## src/rtl/mem_port_arb.sv

```systemverilog
// Host/core arbiter onto one registered memory port: alternating priority on
// contention, one transfer per cycle, reads routed back to their owner two cycles later.
module mem_port_arb #(
  parameter int ADDR_W = 13,
  parameter int DATA_W = 64
) (
  input  logic              i_clk,
  input  logic              i_rst,
  input  logic              i_h_valid,
  output logic              o_h_ready,
  input  logic [1:0]        i_h_op,
  input  logic [ADDR_W-1:0] i_h_addr,
  input  logic [DATA_W-1:0] i_h_wdata,
  output logic              o_h_rvalid,
  output logic [DATA_W-1:0] o_h_rdata,
  input  logic              i_c_valid,
  output logic              o_c_ready,
  input  logic [1:0]        i_c_op,
  input  logic [ADDR_W-1:0] i_c_addr,
  input  logic [DATA_W-1:0] i_c_wdata,
  output logic              o_c_rvalid,
  output logic [DATA_W-1:0] o_c_rdata,
  output logic [1:0]        o_mem_op,
  output logic [ADDR_W-1:0] o_mem_addr,
  output logic [DATA_W-1:0] o_mem_wdata,
  input  logic [DATA_W-1:0] i_mem_rdata,
  output logic              o_busy
);
  localparam logic [1:0] OP_NOP   = 2'd0;
  localparam logic [1:0] OP_READ  = 2'd1;
  localparam logic [1:0] OP_WRITE = 2'd2;

  logic              last_core;
  logic              h_grant;
  logic              c_grant;
  logic              xfer;
  logic [1:0]        sel_op;
  logic [ADDR_W-1:0] sel_addr;
  logic [DATA_W-1:0] sel_wdata;
  logic [1:0]        mem_op_p0;
  logic [ADDR_W-1:0] mem_addr_p0;
  logic [DATA_W-1:0] mem_wdata_p0;
  logic              vld_p0;
  logic              vld_p1;
  logic              own_core_p0;
  logic              own_core_p1;
  logic [DATA_W-1:0] h_rdata_hold;
  logic [DATA_W-1:0] c_rdata_hold;

  // Reserved op 3 travels to memory as a NOP.
  function automatic logic [1:0] issue_op(input logic [1:0] op);
    return (op == OP_READ || op == OP_WRITE) ? op : OP_NOP;
  endfunction

  always_comb begin
    h_grant = 1'b0;
    c_grant = 1'b0;
    if (!i_rst) begin
      if (i_h_valid && (!i_c_valid || last_core)) h_grant = 1'b1;
      else if (i_c_valid)                          c_grant = 1'b1;
    end
  end

  assign xfer      = h_grant | c_grant;
  assign sel_op    = c_grant ? i_c_op    : i_h_op;
  assign sel_addr  = c_grant ? i_c_addr  : i_h_addr;
  assign sel_wdata = c_grant ? i_c_wdata : i_h_wdata;
  assign o_h_ready = h_grant;
  assign o_c_ready = c_grant;

  // Stage p0: accepted request becomes the registered memory command
  always_ff @(posedge i_clk) begin
    if (i_rst) begin
      last_core    <= 1'b1;
      mem_op_p0    <= OP_NOP;
      mem_addr_p0  <= '0;
      mem_wdata_p0 <= '0;
      vld_p0       <= 1'b0;
    end else begin
      mem_op_p0 <= xfer ? issue_op(sel_op) : OP_NOP;
      vld_p0    <= xfer && (sel_op == OP_READ);
      if (xfer) begin
        last_core    <= c_grant;
        mem_addr_p0  <= sel_addr;
        mem_wdata_p0 <= sel_wdata;
      end
    end
  end

  always_ff @(posedge i_clk) begin
    own_core_p0 <= c_grant;
    own_core_p1 <= own_core_p0;
  end

  // Stage p1: memory read data is present; route it to the owner
  always_ff @(posedge i_clk) begin
    if (i_rst) vld_p1 <= 1'b0;
    else       vld_p1 <= vld_p0;
  end

  assign o_h_rvalid = vld_p1 & ~own_core_p1 & ~i_rst;
  assign o_c_rvalid = vld_p1 &  own_core_p1 & ~i_rst;

  always_ff @(posedge i_clk) begin
    if (i_rst) begin
      h_rdata_hold <= '0;
      c_rdata_hold <= '0;
    end else begin
      if (o_h_rvalid) h_rdata_hold <= i_mem_rdata;
      if (o_c_rvalid) c_rdata_hold <= i_mem_rdata;
    end
  end

  assign o_h_rdata   = o_h_rvalid ? i_mem_rdata : h_rdata_hold;
  assign o_c_rdata   = o_c_rvalid ? i_mem_rdata : c_rdata_hold;
  // A command issued into a reset cycle is suppressed so memory never sees it.
  assign o_mem_op    = i_rst ? OP_NOP : mem_op_p0;
  assign o_mem_addr  = mem_addr_p0;
  assign o_mem_wdata = mem_wdata_p0;
  assign o_busy      = i_h_valid | i_c_valid | (~i_rst & (vld_p0 | vld_p1));

endmodule
```

## config.mk

```make
export PLATFORM = ihp-sg13g2
export DESIGN_NAME = mem_port_arb
export DESIGN_NICKNAME = d
export VERILOG_FILES = /design/src/rtl/mem_port_arb.sv
export SDC_FILE = /design/constraint.sdc
export NUM_CORES = 1
export LEC_CHECK = 0
export BUFFER_PORTS_ARGS = -buffer_cell sg13g2_buf_4
export CORE_MARGIN = 20
export CORE_UTILIZATION = 35
export DETAILED_ROUTE_END_ITERATION = 8
export PLACE_DENSITY_LB_ADDON = 0.05
export SYNTH_ARGS = -nofsm -noshare
export SYNTH_HDL_FRONTEND = slang
export SYNTH_SLANG_ARGS = --single-unit
```

## constraint.sdc

```tcl
create_clock -name i_clk -period 1.2 [get_ports i_clk]
set_input_delay 0.12 -clock i_clk [delete_from_list [all_inputs] [get_ports i_clk]]
set_output_delay 0.12 -clock i_clk [all_outputs]
set_load 0.02 [all_outputs]
```

==> run summary, run 1 <==
* status: finished, violations left
* violated checks: negative setup slack
* final hold viol count: 0
* initial antenna violation count: 0
* length of routed Metal4 wiring: 882 um
* max frequency: 759 MHz
* worst path arrival time: 1.20 ns
* remaining antenna violation count after routing: 0
* DRC violations left: 0
* # Taps: 0
* H-Tree Level Count: 2
* maximum number of pins on one net before global-route repair: 9
* post-synthesis instance area: 21000 sq um
* global routing usage on Metal2: 23.2%
* length of routed wiring on Metal2: 32.5 mm
* final core area utilization: 57.9%
* Chip Width: 285 um
* Buffers & Inverters on Critical Path: 5
* cell with the largest stage delay on the worst path: dfrbpq_2
* Area growth syn-to-layout: 63.1%
* wire length after detailed routing: 61.8 mm
* final critical-path share of the clock period: 110%
* Pwr Density: 521 nW/um^2
* number of placement rows: 64
* average detailed-routed wire length per instance: 29.5 um
* die height: 285 um
* RSZ-0062 raised after global routing: true
* slew margin rel.: 91.4%
* clock period minus worst slack: 1.32 ns
* synth cell count leaders: dfrbpq_1, nand2b_1, and2_1
* kind of cell adding the most delay to the critical path: buffers and inverters
* share of final-layout standard cells stronger than drive strength 1: 30.7%
* final worst-path setup slack: -0.117 ns
* Metal3 layer wire length in the routed design: 28.5 mm
* core box area: 59100 sq um
* buffer cell driving the clock tree root: buf_8
* Initial DRT Pass Iterations: 4
* flop-to-flop setup slack: 0.05 ns
* max-fanout violation count: 0
* most frequent cell after synthesis: dfrbpq_1
* critical-path maximum fanout: 8
* initial DRC count: 563
* worst hold margin: 0.0263 ns
* dominant cells by area after synthesis: dfrbpq_1, mux2_1, a221oi_1, and3_1, or3_1
* path type of the worst min-delay path: input port to register
* number of clock buffers inserted by TritonCTS: 32
* Final Wtd Congestion: 0.593
* mean post-synth cell area: 18.4 sq um
* setup clock skew after layout: 0.00588 ns
* Top FF cell, synth: dfrbpq_1
* vias in the first global route: 11846
* combined flip-flop and latch cell area: 10400 sq um
* FILL cells: 3172
* most heavily used metal layer in global routing: Metal2
* TNS Setup: -9.55 ns
* Lkg Pwr: 1.88 uW
* sequential area share after synthesis: 49.5%
* Distinct cells, synth: 29
* detailed-route vias per instance: 5.22
* Seq cells post-synth: 212
* total routing resource utilization after global routing: 9.73%
* wire length of the first global-routing pass: 89.2 mm
* startpoint class of the critical path: register
* count of boundary I/O pins: 438
* quantity of I/O buffers inserted on ports: 437
* overall die area: 81100 sq um
* max-slew violation count: 0
* Synth top area share: 49.5%
* cell taking the most area after synthesis: dfrbpq_1
* placed wire-length estimate: 49.3 mm
* Max Cap Violations: 0
* capturing element type of the critical path: primary output
* total congestion overflow after global routing: 0
* final setup violating endpoints: 128
* Global Route Metal3 Usage: 16.2%
* Worst IR Drop VDD: 12000 uV
* Worst Max-Slew Pin Slew: 0.216 ns
* worst hold path depth: 3
* worst endpoint required time: 1.08 ns
* cell repeated most along the worst path: buf_8
* ordered list of cells on the worst path: nor2b_2, buf_8, buf_16, buf_8, nand3_1, buf_1, nand2_2, buf_8
* initial core utilization: 35.5%
* final layout net count: 2325
* largest incremental delay on the critical path: 0.20 ns
* number of cells traversed by the worst register-to-register path: 8
* WP depth: 8
* total area of multi-input combinational cells: 8910 sq um
* CTS tree: done
* cell count after synthesis: 1140
* Metal4 usage: 0.192%
* clock latency reported for the late side of the worst-skew pair: 0.31 ns
* ANT cells: 0
* largest buffer count on any clock path: 3
* Clock Pin Slew Worst Setup and Hold Paths: 0.03 ns
* Synth warnings: 1
* clk sink count: 212
* total number of vias: 10952
* pre-CTS WS: 0.0661 ns
* WS Path Type: register to primary output
## sequential cells by signal (all words and copies together), names as in the netlist
name and cells:
o_mem_addr 13, own_core_p0 1, last_core 1, vld_p0 1, own_core_p1 1, c_rdata_hold 64, o_mem_wdata 64, mem_op_p0 2
h_rdata_hold 64, vld_p1 1
## final cells by class
type	count	area share, %
Clock inverter	1	0.0318
Timing Repair Buffer	837	34.9
Multi-Input combinational cell	799	26.0
Tie cell	212	4.50
Sequential cell	212	30.4
Clock buffer	33	4.06
Inverter	5	0.154
## layout by cell type (no fill, tap or decap), types with 2 or more instances in the layout
cell / n
tiehi: 212
buf_4: 346
dfrbpq_1: 210
nor2b_1: 67
nand2b_1: 79
and3_1: 77
nor2_2: 2
o21ai_1: 68
dfrbpq_2: 2
or3_1: 77
buf_1: 273
buf_2: 43
mux2_1: 54
and2_1: 78
inv_4: 3
nand2_1: 30
a21oi_2: 7
a221oi_1: 77
nor2_1: 3
buf_8: 136
mux2_2: 10
a21oi_1: 60
nor2b_2: 4
buf_16: 53
dlygate4sd3_1: 19
nand3_1: 64
nand2_2: 35
## worst min-delay path: stages
cell	delay (ns)
buf_4	0.06
nand3_1	0.06
a21oi_1	0.06
## stage by stage
step,power (uW),instance area (sq um),instances
after floorplan,10900,22500,1351
after global placement,11900,29000,1877
after detailed placement,11900,29000,1877
after CTS,17900,33300,2075
after global routing,18400,34200,2099
final,17800,34200,2099
## final timing paths
path                      end            start
max reg2reg  c_rdata_hold[26]      own_core_p1
min reg2reg       own_core_p1      own_core_p0
max             o_h_rdata[59]           vld_p1
min          h_rdata_hold[55]  i_mem_rdata[55]
## kinds of logic after synthesis
kind of cell / after synthesis / synth area share (%)
buffers and inverters: 128 / 8.97
AO/OA/AOI/OAI: 212 / 11.2
flip-flops: 212 / 49.5
AND/OR/NAND/NOR: 523 / 24.8
multiplexers: 64 / 5.53
other: 1 / 0.0346
## power breakdown
| group | switching, uW | internal [uW] | total, uW |
|---|---|---|---|
| Clock | 2140 | 3680 | 5830 |
| Sequential | 88.7 | 9880 | 9960 |
| Combinational | 947 | 1100 | 2050 |
## per-layer routing
metal	part of all wire, %	vias to the layer above
Metal5	0	-
Metal4	1.4	0
Metal3	46	117
Metal2	53	4916
Metal1	-	5919
## repair_timing
item,CTS,global route
setup endpoints to repair,130,141
pin swaps,58,63
setup buffers,146,67
endpoints found under the hold margin,18,1
hold buffers,18,1
resized for setup,179,102
Note: power is estimated with default switching activity, not from simulation.
==> run 2, diff against run 1 <==
BUFFER_PORTS_ARGS = -buffer_cell sg13g2_buf_2   (was -buffer_cell sg13g2_buf_4)
CORE_MARGIN = 30   (was 20)
==> run 2 against run 1 <==
Sequential share of layout area is 2.0 points higher. Maximum frequency is 2.3% lower. Setup slack worse by 0.031 ns. Combinational power is 16% lower. The flow still finishes with violations (negative setup slack). Utilization is 3.6 points lower. Global-route usage is 0.84 points lower. Sequential power hardly changed. Non-clock buffer count is 12 higher. Flip-flop and latch count stayed put. Largest cell class is now flip-flops and latches.
==> run summary, run 2 (same netlist as run 1, synthesis figures left out) <==
* buffer cell driving the clock tree root: buf_8
* Final Wtd Congestion: 0.593, about the same
* ANT cells: 0, unchanged
* RSZ-0062 raised after global routing: true
* largest buffer count on any clock path: 3, unchanged
* post-layout power: 17500 uW, -1.9%
* worst endpoint required time: 1.08 ns, about the same
* capturing element type of the critical path: primary output
* kind of cell adding the most delay to the critical path: buffers and inverters
* share of final-layout standard cells stronger than drive strength 1: 30.2%, -0.51 points
* maximum number of pins on one net before global-route repair: 9, unchanged
* overall die area: 92900 sq um, +15%
* Max Cap Violations: 0, unchanged
* H-Tree Level Count: 2, unchanged
* cell with the largest stage delay on the worst path: dfrbpq_2
* final layout net count: 2337, +0.52%
* leading cell types in the layout, fill and taps excluded: buf_2, buf_1, tiehi, dfrbpq_1, buf_8
* placed wire-length estimate: 53.2 mm, +7.9%
* switching share of power: 18.0%, +0.16 points
* CTS tree: done
* number of placement rows: 64, unchanged
* clock period minus worst slack: 1.35 ns, +0.0305 ns
* cell total after placement: 1880, +0.16%
* Worst IR Drop VDD: 8930 uV, -26%
* violated checks: negative setup slack
* WS Path Type: register to primary output
* max-fanout violation count: 0, unchanged
* wire length after detailed routing: 66.1 mm, +6.9%
* switching component of the power: 3150 uW, -0.96%
* worst hold margin: 0.0340 ns, +0.00772 ns
* initial antenna violation count: 0, unchanged
* total routing resource utilization after global routing: 8.88%, -0.84 points
* pre-CTS WS: -0.125 ns, -0.191 ns
* path type of the worst min-delay path: input port to register
* Initial DRT Pass Iterations: 4, unchanged
* clk sink count: 212, unchanged
* initial core utilization: 35.5%, unchanged
* # Taps: 0, unchanged
* ordered list of cells on the worst path: buf_1, buf_2, buf_2, o21ai_1, nand2_1, buf_2
* Pwr Density: 545 nW/um^2, +4.6%
* wire length of the first global-routing pass: 92.3 mm, +3.4%
* die height: 305 um, +7.0%
* FILL cells: 3346, +5.5%
* most common library cell in the layout ignoring fill and taps: buf_2
* average detailed-routed wire length per instance: 31.3 um, +6.3%
* worst path arrival time: 1.23 ns, +0.03 ns
* cell repeated most along the worst path: buf_2
* clock network fraction of design power: 33.2%, +0.5 points
* total number of vias: 11054, +0.93%
* setup clock skew after layout: 0.00812 ns, +0.00224 ns
* DRC violations left: 0, unchanged
* max-slew violation count: 0, unchanged
* final setup violating endpoints: 132, +3.1%
* Internal: 14400 uW, -2.0%
* Chip Width: 305 um, +7.0%
* flop-to-flop setup slack: -0.11 ns, -0.16 ns
* core box area: 59100 sq um, unchanged
* max frequency: 742 MHz, -2.3%
* Clock Pin Slew Worst Setup and Hold Paths: 0.03 ns, about the same
* final cell count without fillers: 2111, +0.57%
* relative contribution of sequential cells to total power: 56.9%, +1.0 points
* startpoint class of the critical path: register
* cell area after placement: 26700 sq um, -8.0%
* Buffers & Inverters on Critical Path: 4, -1
* slew margin rel.: 91.9%, +0.55 points
* remaining antenna violation count after routing: 0, unchanged
* initial DRC count: 498, -12%
* post-route cell area: 32100 sq um, -6.2%
* quantity of I/O buffers inserted on ports: 437, unchanged
* number of clock buffers inserted by TritonCTS: 32, unchanged
* largest incremental delay on the critical path: 0.21 ns, about the same
* Area growth syn-to-layout: 53.0%
* total congestion overflow after global routing: 0, unchanged
* power share of the combinational group: 9.9%, -1.6 points
* final hold viol count: 0, unchanged
* detailed-route vias per instance: 5.24, +0.36%
* final critical-path share of the clock period: 112%, +2.5 points
* final worst-path setup slack: -0.148 ns, -0.0305 ns
* Worst Max-Slew Pin Slew: 0.202 ns, -0.0138 ns
* Lkg Pwr: 1.95 uW, +3.5%
* count of boundary I/O pins: 438, unchanged
* status: finished, violations left
* clock latency reported for the late side of the worst-skew pair: 0.31 ns, about the same
* critical-path maximum fanout: 7, -1
* vias in the first global route: 11844, -0.017%
## run 2: changes by cell type in the layout (fill, tap and decap cells not counted), sizes merged
cell | previous run | this run
buf | 851 | 878
dlygate4sd3 | 19 | 4
## run 2: metal layers
metal	GRT usage (%)	wire length (um)
Metal2	21.1	34600
Metal3	14.9	30200
Metal4	0.119	1320
Metal5	0	0
## run 2: tightest hold or removal path, delay by kind of cell
kind                   cells  cell delay [ns]
buffers and inverters      1             0.07
AO/OA/AOI/OAI              1             0.06
AND/OR/NAND/NOR            1             0.05
## run 2: metrics by stage
step | setup TNS (ns) | util (%)
CTS | -14.45 | 52.6
detailed placement | -0.744 | 45.1
floorplan | 0 | -
global route | -27.87 | 54.3
global placement | 0 | 45.1
finish | -13.22 | 54.3
## run 2: layout make-up
class | instances | area, sq um | area share, %
clock buffer | 33 | 1390 | 4.32
inverter | 5 | 49.0 | 0.153
clock inverter | 1 | 10.9 | 0.0339
tie | 212 | 1540 | 4.79
sequential | 212 | 10400 | 32.4
timing repair buffer | 849 | 9850 | 30.7
multi-input combinational | 799 | 8870 | 27.6
## run 2: final timing paths
path                                    endpoint       startpoint  cells after the start
worst max register to register  h_rdata_hold[25]           vld_p1                     13
worst min-delay path            h_rdata_hold[47]  i_mem_rdata[47]                      3
worst min register to register       own_core_p1      own_core_p0                      0
worst max-delay path               o_h_rdata[30]      own_core_p1                      6
## run 2: repair_timing
action                                  4_1_cts  5_1_grt
hold buffers                                  4        0
gates resized for setup                     179       98
endpoints found under the hold margin         4        0
pin swaps                                    69       62
endpoints found under the setup margin      130      148
setup buffers                               187       81
## run 2: power groups by stage
| stage | Combinational, uW | Clock, uW | Sequential, uW |
|---|---|---|---|
| 2_1_floorplan | 756 | 0 | 10100 |
| 3_3_place_gp | 1620 | 0 | 10000 |
| 3_5_place_dp | 1620 | 0 | 10000 |
| 4_1_cts | 1700 | 5920 | 9970 |
| 5_1_grt | 1880 | 6180 | 9980 |
| 6_report | 1730 | 5820 | 9960 |
==> run 3, diff against run 2 <==
--- a/constraint.sdc
+++ b/constraint.sdc
@@ -3,2 +3,2 @@
 set_output_delay 0.12 -clock i_clk [all_outputs]
-set_load 0.02 [all_outputs]
+set_load 0.01 [all_outputs]
==> run 3 against run 2 <==
The flow still finishes with violations (negative setup slack). Sequential power about the same. First-iteration DRC count is 1.6% lower. Wire length is 2.5% lower. Power decreased by 0.53%. Sequential share of layout area rose by 1.3 points. Non-clock buffer count is 26 lower. Combinational power fell by 6%. Register-to-register slack gained 0.02 ns. Critical endpoint is now o_h_rdata[7].
==> run summary, run 3 (same netlist as run 1, synthesis figures left out) <==
* number of clock buffers inserted by TritonCTS: 32, unchanged
* total congestion overflow after global routing: 0, unchanged
* final critical-path share of the clock period: 109%, -3.4 points
* startpoint class of the critical path: register
* core box area: 59100 sq um, unchanged
* RSZ-0062 raised after global routing: true
* leading cell types in the layout, fill and taps excluded: buf_2, buf_1, tiehi, dfrbpq_1, nand2b_1
* Max Cap Violations: 0, unchanged
* setup clock skew after layout: 0.00624 ns, -0.00188 ns
* die height: 305 um, unchanged
* worst hold margin: 0.0284 ns, -0.00561 ns
* DRC violations left: 0, unchanged
* worst path arrival time: 1.19 ns, -0.04 ns
* relative contribution of sequential cells to total power: 57.2%, +0.3 points
* largest buffer count on any clock path: 3, unchanged
* Clock Pin Slew Worst Setup and Hold Paths: 0.03 ns, about the same
* ANT cells: 0, unchanged
* average detailed-routed wire length per instance: 30.9 um, -1.3%
* final worst-path setup slack: -0.107 ns, +0.0407 ns
* capturing element type of the critical path: primary output
* Chip Width: 305 um, unchanged
* max frequency: 765 MHz, +3.1%
* count of boundary I/O pins: 438, unchanged
* final layout net count: 2311, -1.1%
* maximum number of pins on one net before global-route repair: 9, unchanged
* power share of the combinational group: 9.3%, -0.6 points
* clk sink count: 212, unchanged
* path type of the worst min-delay path: input port to register
* # Taps: 0, unchanged
* Initial DRT Pass Iterations: 4, unchanged
* share of final-layout standard cells stronger than drive strength 1: 29.2%, -1.0 points
* total number of vias: 10852, -1.8%
* most common library cell in the layout ignoring fill and taps: buf_2
* switching share of power: 17.6%, -0.42 points
* remaining antenna violation count after routing: 0, unchanged
* Final Wtd Congestion: 0.593, about the same
* final hold viol count: 0, unchanged
* overall die area: 92900 sq um, unchanged
* worst endpoint required time: 1.08 ns, about the same
* clock period minus worst slack: 1.31 ns, -0.0407 ns
* vias in the first global route: 11737, -0.90%
* violated checks: negative setup slack
* switching component of the power: 3060 uW, -2.9%
* clock latency reported for the late side of the worst-skew pair: 0.31 ns, about the same
* max-slew violation count: 0, unchanged
* detailed-route vias per instance: 5.20, -0.60%
* Worst IR Drop VDD: 29000 uV, +220%
* CTS tree: done
* post-layout power: 17400 uW, -0.53%
* Internal: 14400 uW, about the same
* final setup violating endpoints: 130, -1.5%
* buffer cell driving the clock tree root: buf_8
* number of cells traversed by the worst register-to-register path: 11, -2
* placed wire-length estimate: 52.4 mm, -1.5%
* status: finished, violations left
* Pwr Density: 565 nW/um^2, +3.5%
* wire length after detailed routing: 64.5 mm, -2.5%
* total routing resource utilization after global routing: 8.65%, -0.23 points
* initial antenna violation count: 0, unchanged
* clock network fraction of design power: 33.5%, +0.3 points
* slew margin rel.: 92.1%, +0.19 points
* number of placement rows: 64, unchanged
* WS Path Type: register to primary output
* Lkg Pwr: 1.97 uW, +1.2%
* initial DRC count: 490, -1.6%
* H-Tree Level Count: 2, unchanged
* Area growth syn-to-layout: 47.0%
* worst hold path depth: 3, unchanged
* wire length of the first global-routing pass: 89.7 mm, -2.8%
* quantity of I/O buffers inserted on ports: 437, unchanged
* critical-path maximum fanout: 8, +1
* Worst Max-Slew Pin Slew: 0.197 ns, -0.00472 ns
* initial core utilization: 35.5%, unchanged
* max-fanout violation count: 0, unchanged
## run 3: changes by cell type in the layout (fill, tap and decap cells not counted), sizes merged
cell,change
buf,-30
dlygate4sd3,+4
## run 3: final timing paths
path                                      from          endpoint  slack, ns
worst max-delay path                    vld_p1      o_h_rdata[7]      -0.11
worst min-delay path            i_mem_rdata[4]   h_rdata_hold[4]       0.03
worst max register to register          vld_p1  h_rdata_hold[35]      -0.09
worst min register to register     own_core_p0       own_core_p1       0.20
## run 3: critical path, cell delays in order, from the launching register on
cell and delay (ns):
dfrbpq_2 0.19, nor2b_2 0.16, buf_8 0.13, buf_16 0.08, buf_8 0.07, nand3_1 0.10
nand2_1 0.07, buf_2 0.09
## run 3: what timing repair did
item,in CTS,in global routing
setup buffers,125,68
gates cloned,0,0
resized for setup,98,60
pin swaps,58,40
hold buffers,8,0
endpoints found under the hold margin,8,0
setup endpoints to repair,130,138
## run 3: area by class of cell
| class | instances | area [sq um] |
|---|---|---|
| flip-flops and latches | 212 | 10400 |
| inverters | 5 | 49.0 |
| multi-input cells | 799 | 8760 |
| clock buffers | 33 | 1390 |
| repair buffers | 823 | 8710 |
| clock inverters | 1 | 10.9 |
| tie cells | 212 | 1540 |
| fillers | 3493 | 28300 |
## run 3: power groups by stage
stage                     clock network [uW]  logic (uW)  registers, uW
after global placement                     0        1540          10000
after global routing                    6210        1770           9980
after CTS                               5950        1590           9960
after floorplan                            0         738          10100
after detailed placement                   0        1540          10000
final                                   5840        1620           9960
## run 3: through the flow
step	setup WS (ns)	utilization [%]	cells	setup TNS [ns]	instance area [sq um]
final	-0.107	52.2	2085	-8.83	30800
after global routing	-0.211	52.2	2085	-22.43	30800
after CTS	-0.139	50.8	2035	-13.65	30000
after detailed placement	-0.0218	45.1	1869	-0.0934	26700
after global placement	-0.000392	45.1	1869	-0.000392	26700
after floorplan	0.237	-	1351	0	22500
## run 3: per-layer routing
| metal | routed length [um] | vias up | track usage (%) |
|---|---|---|---|
| Metal1 | - | 5890 | - |
| Metal2 | 33100 | 4846 | 19.9 |
| Metal3 | 30300 | 116 | 15.0 |
| Metal4 | 1140 | 0 | 0.160 |
| Metal5 | 0 | - | 0 |
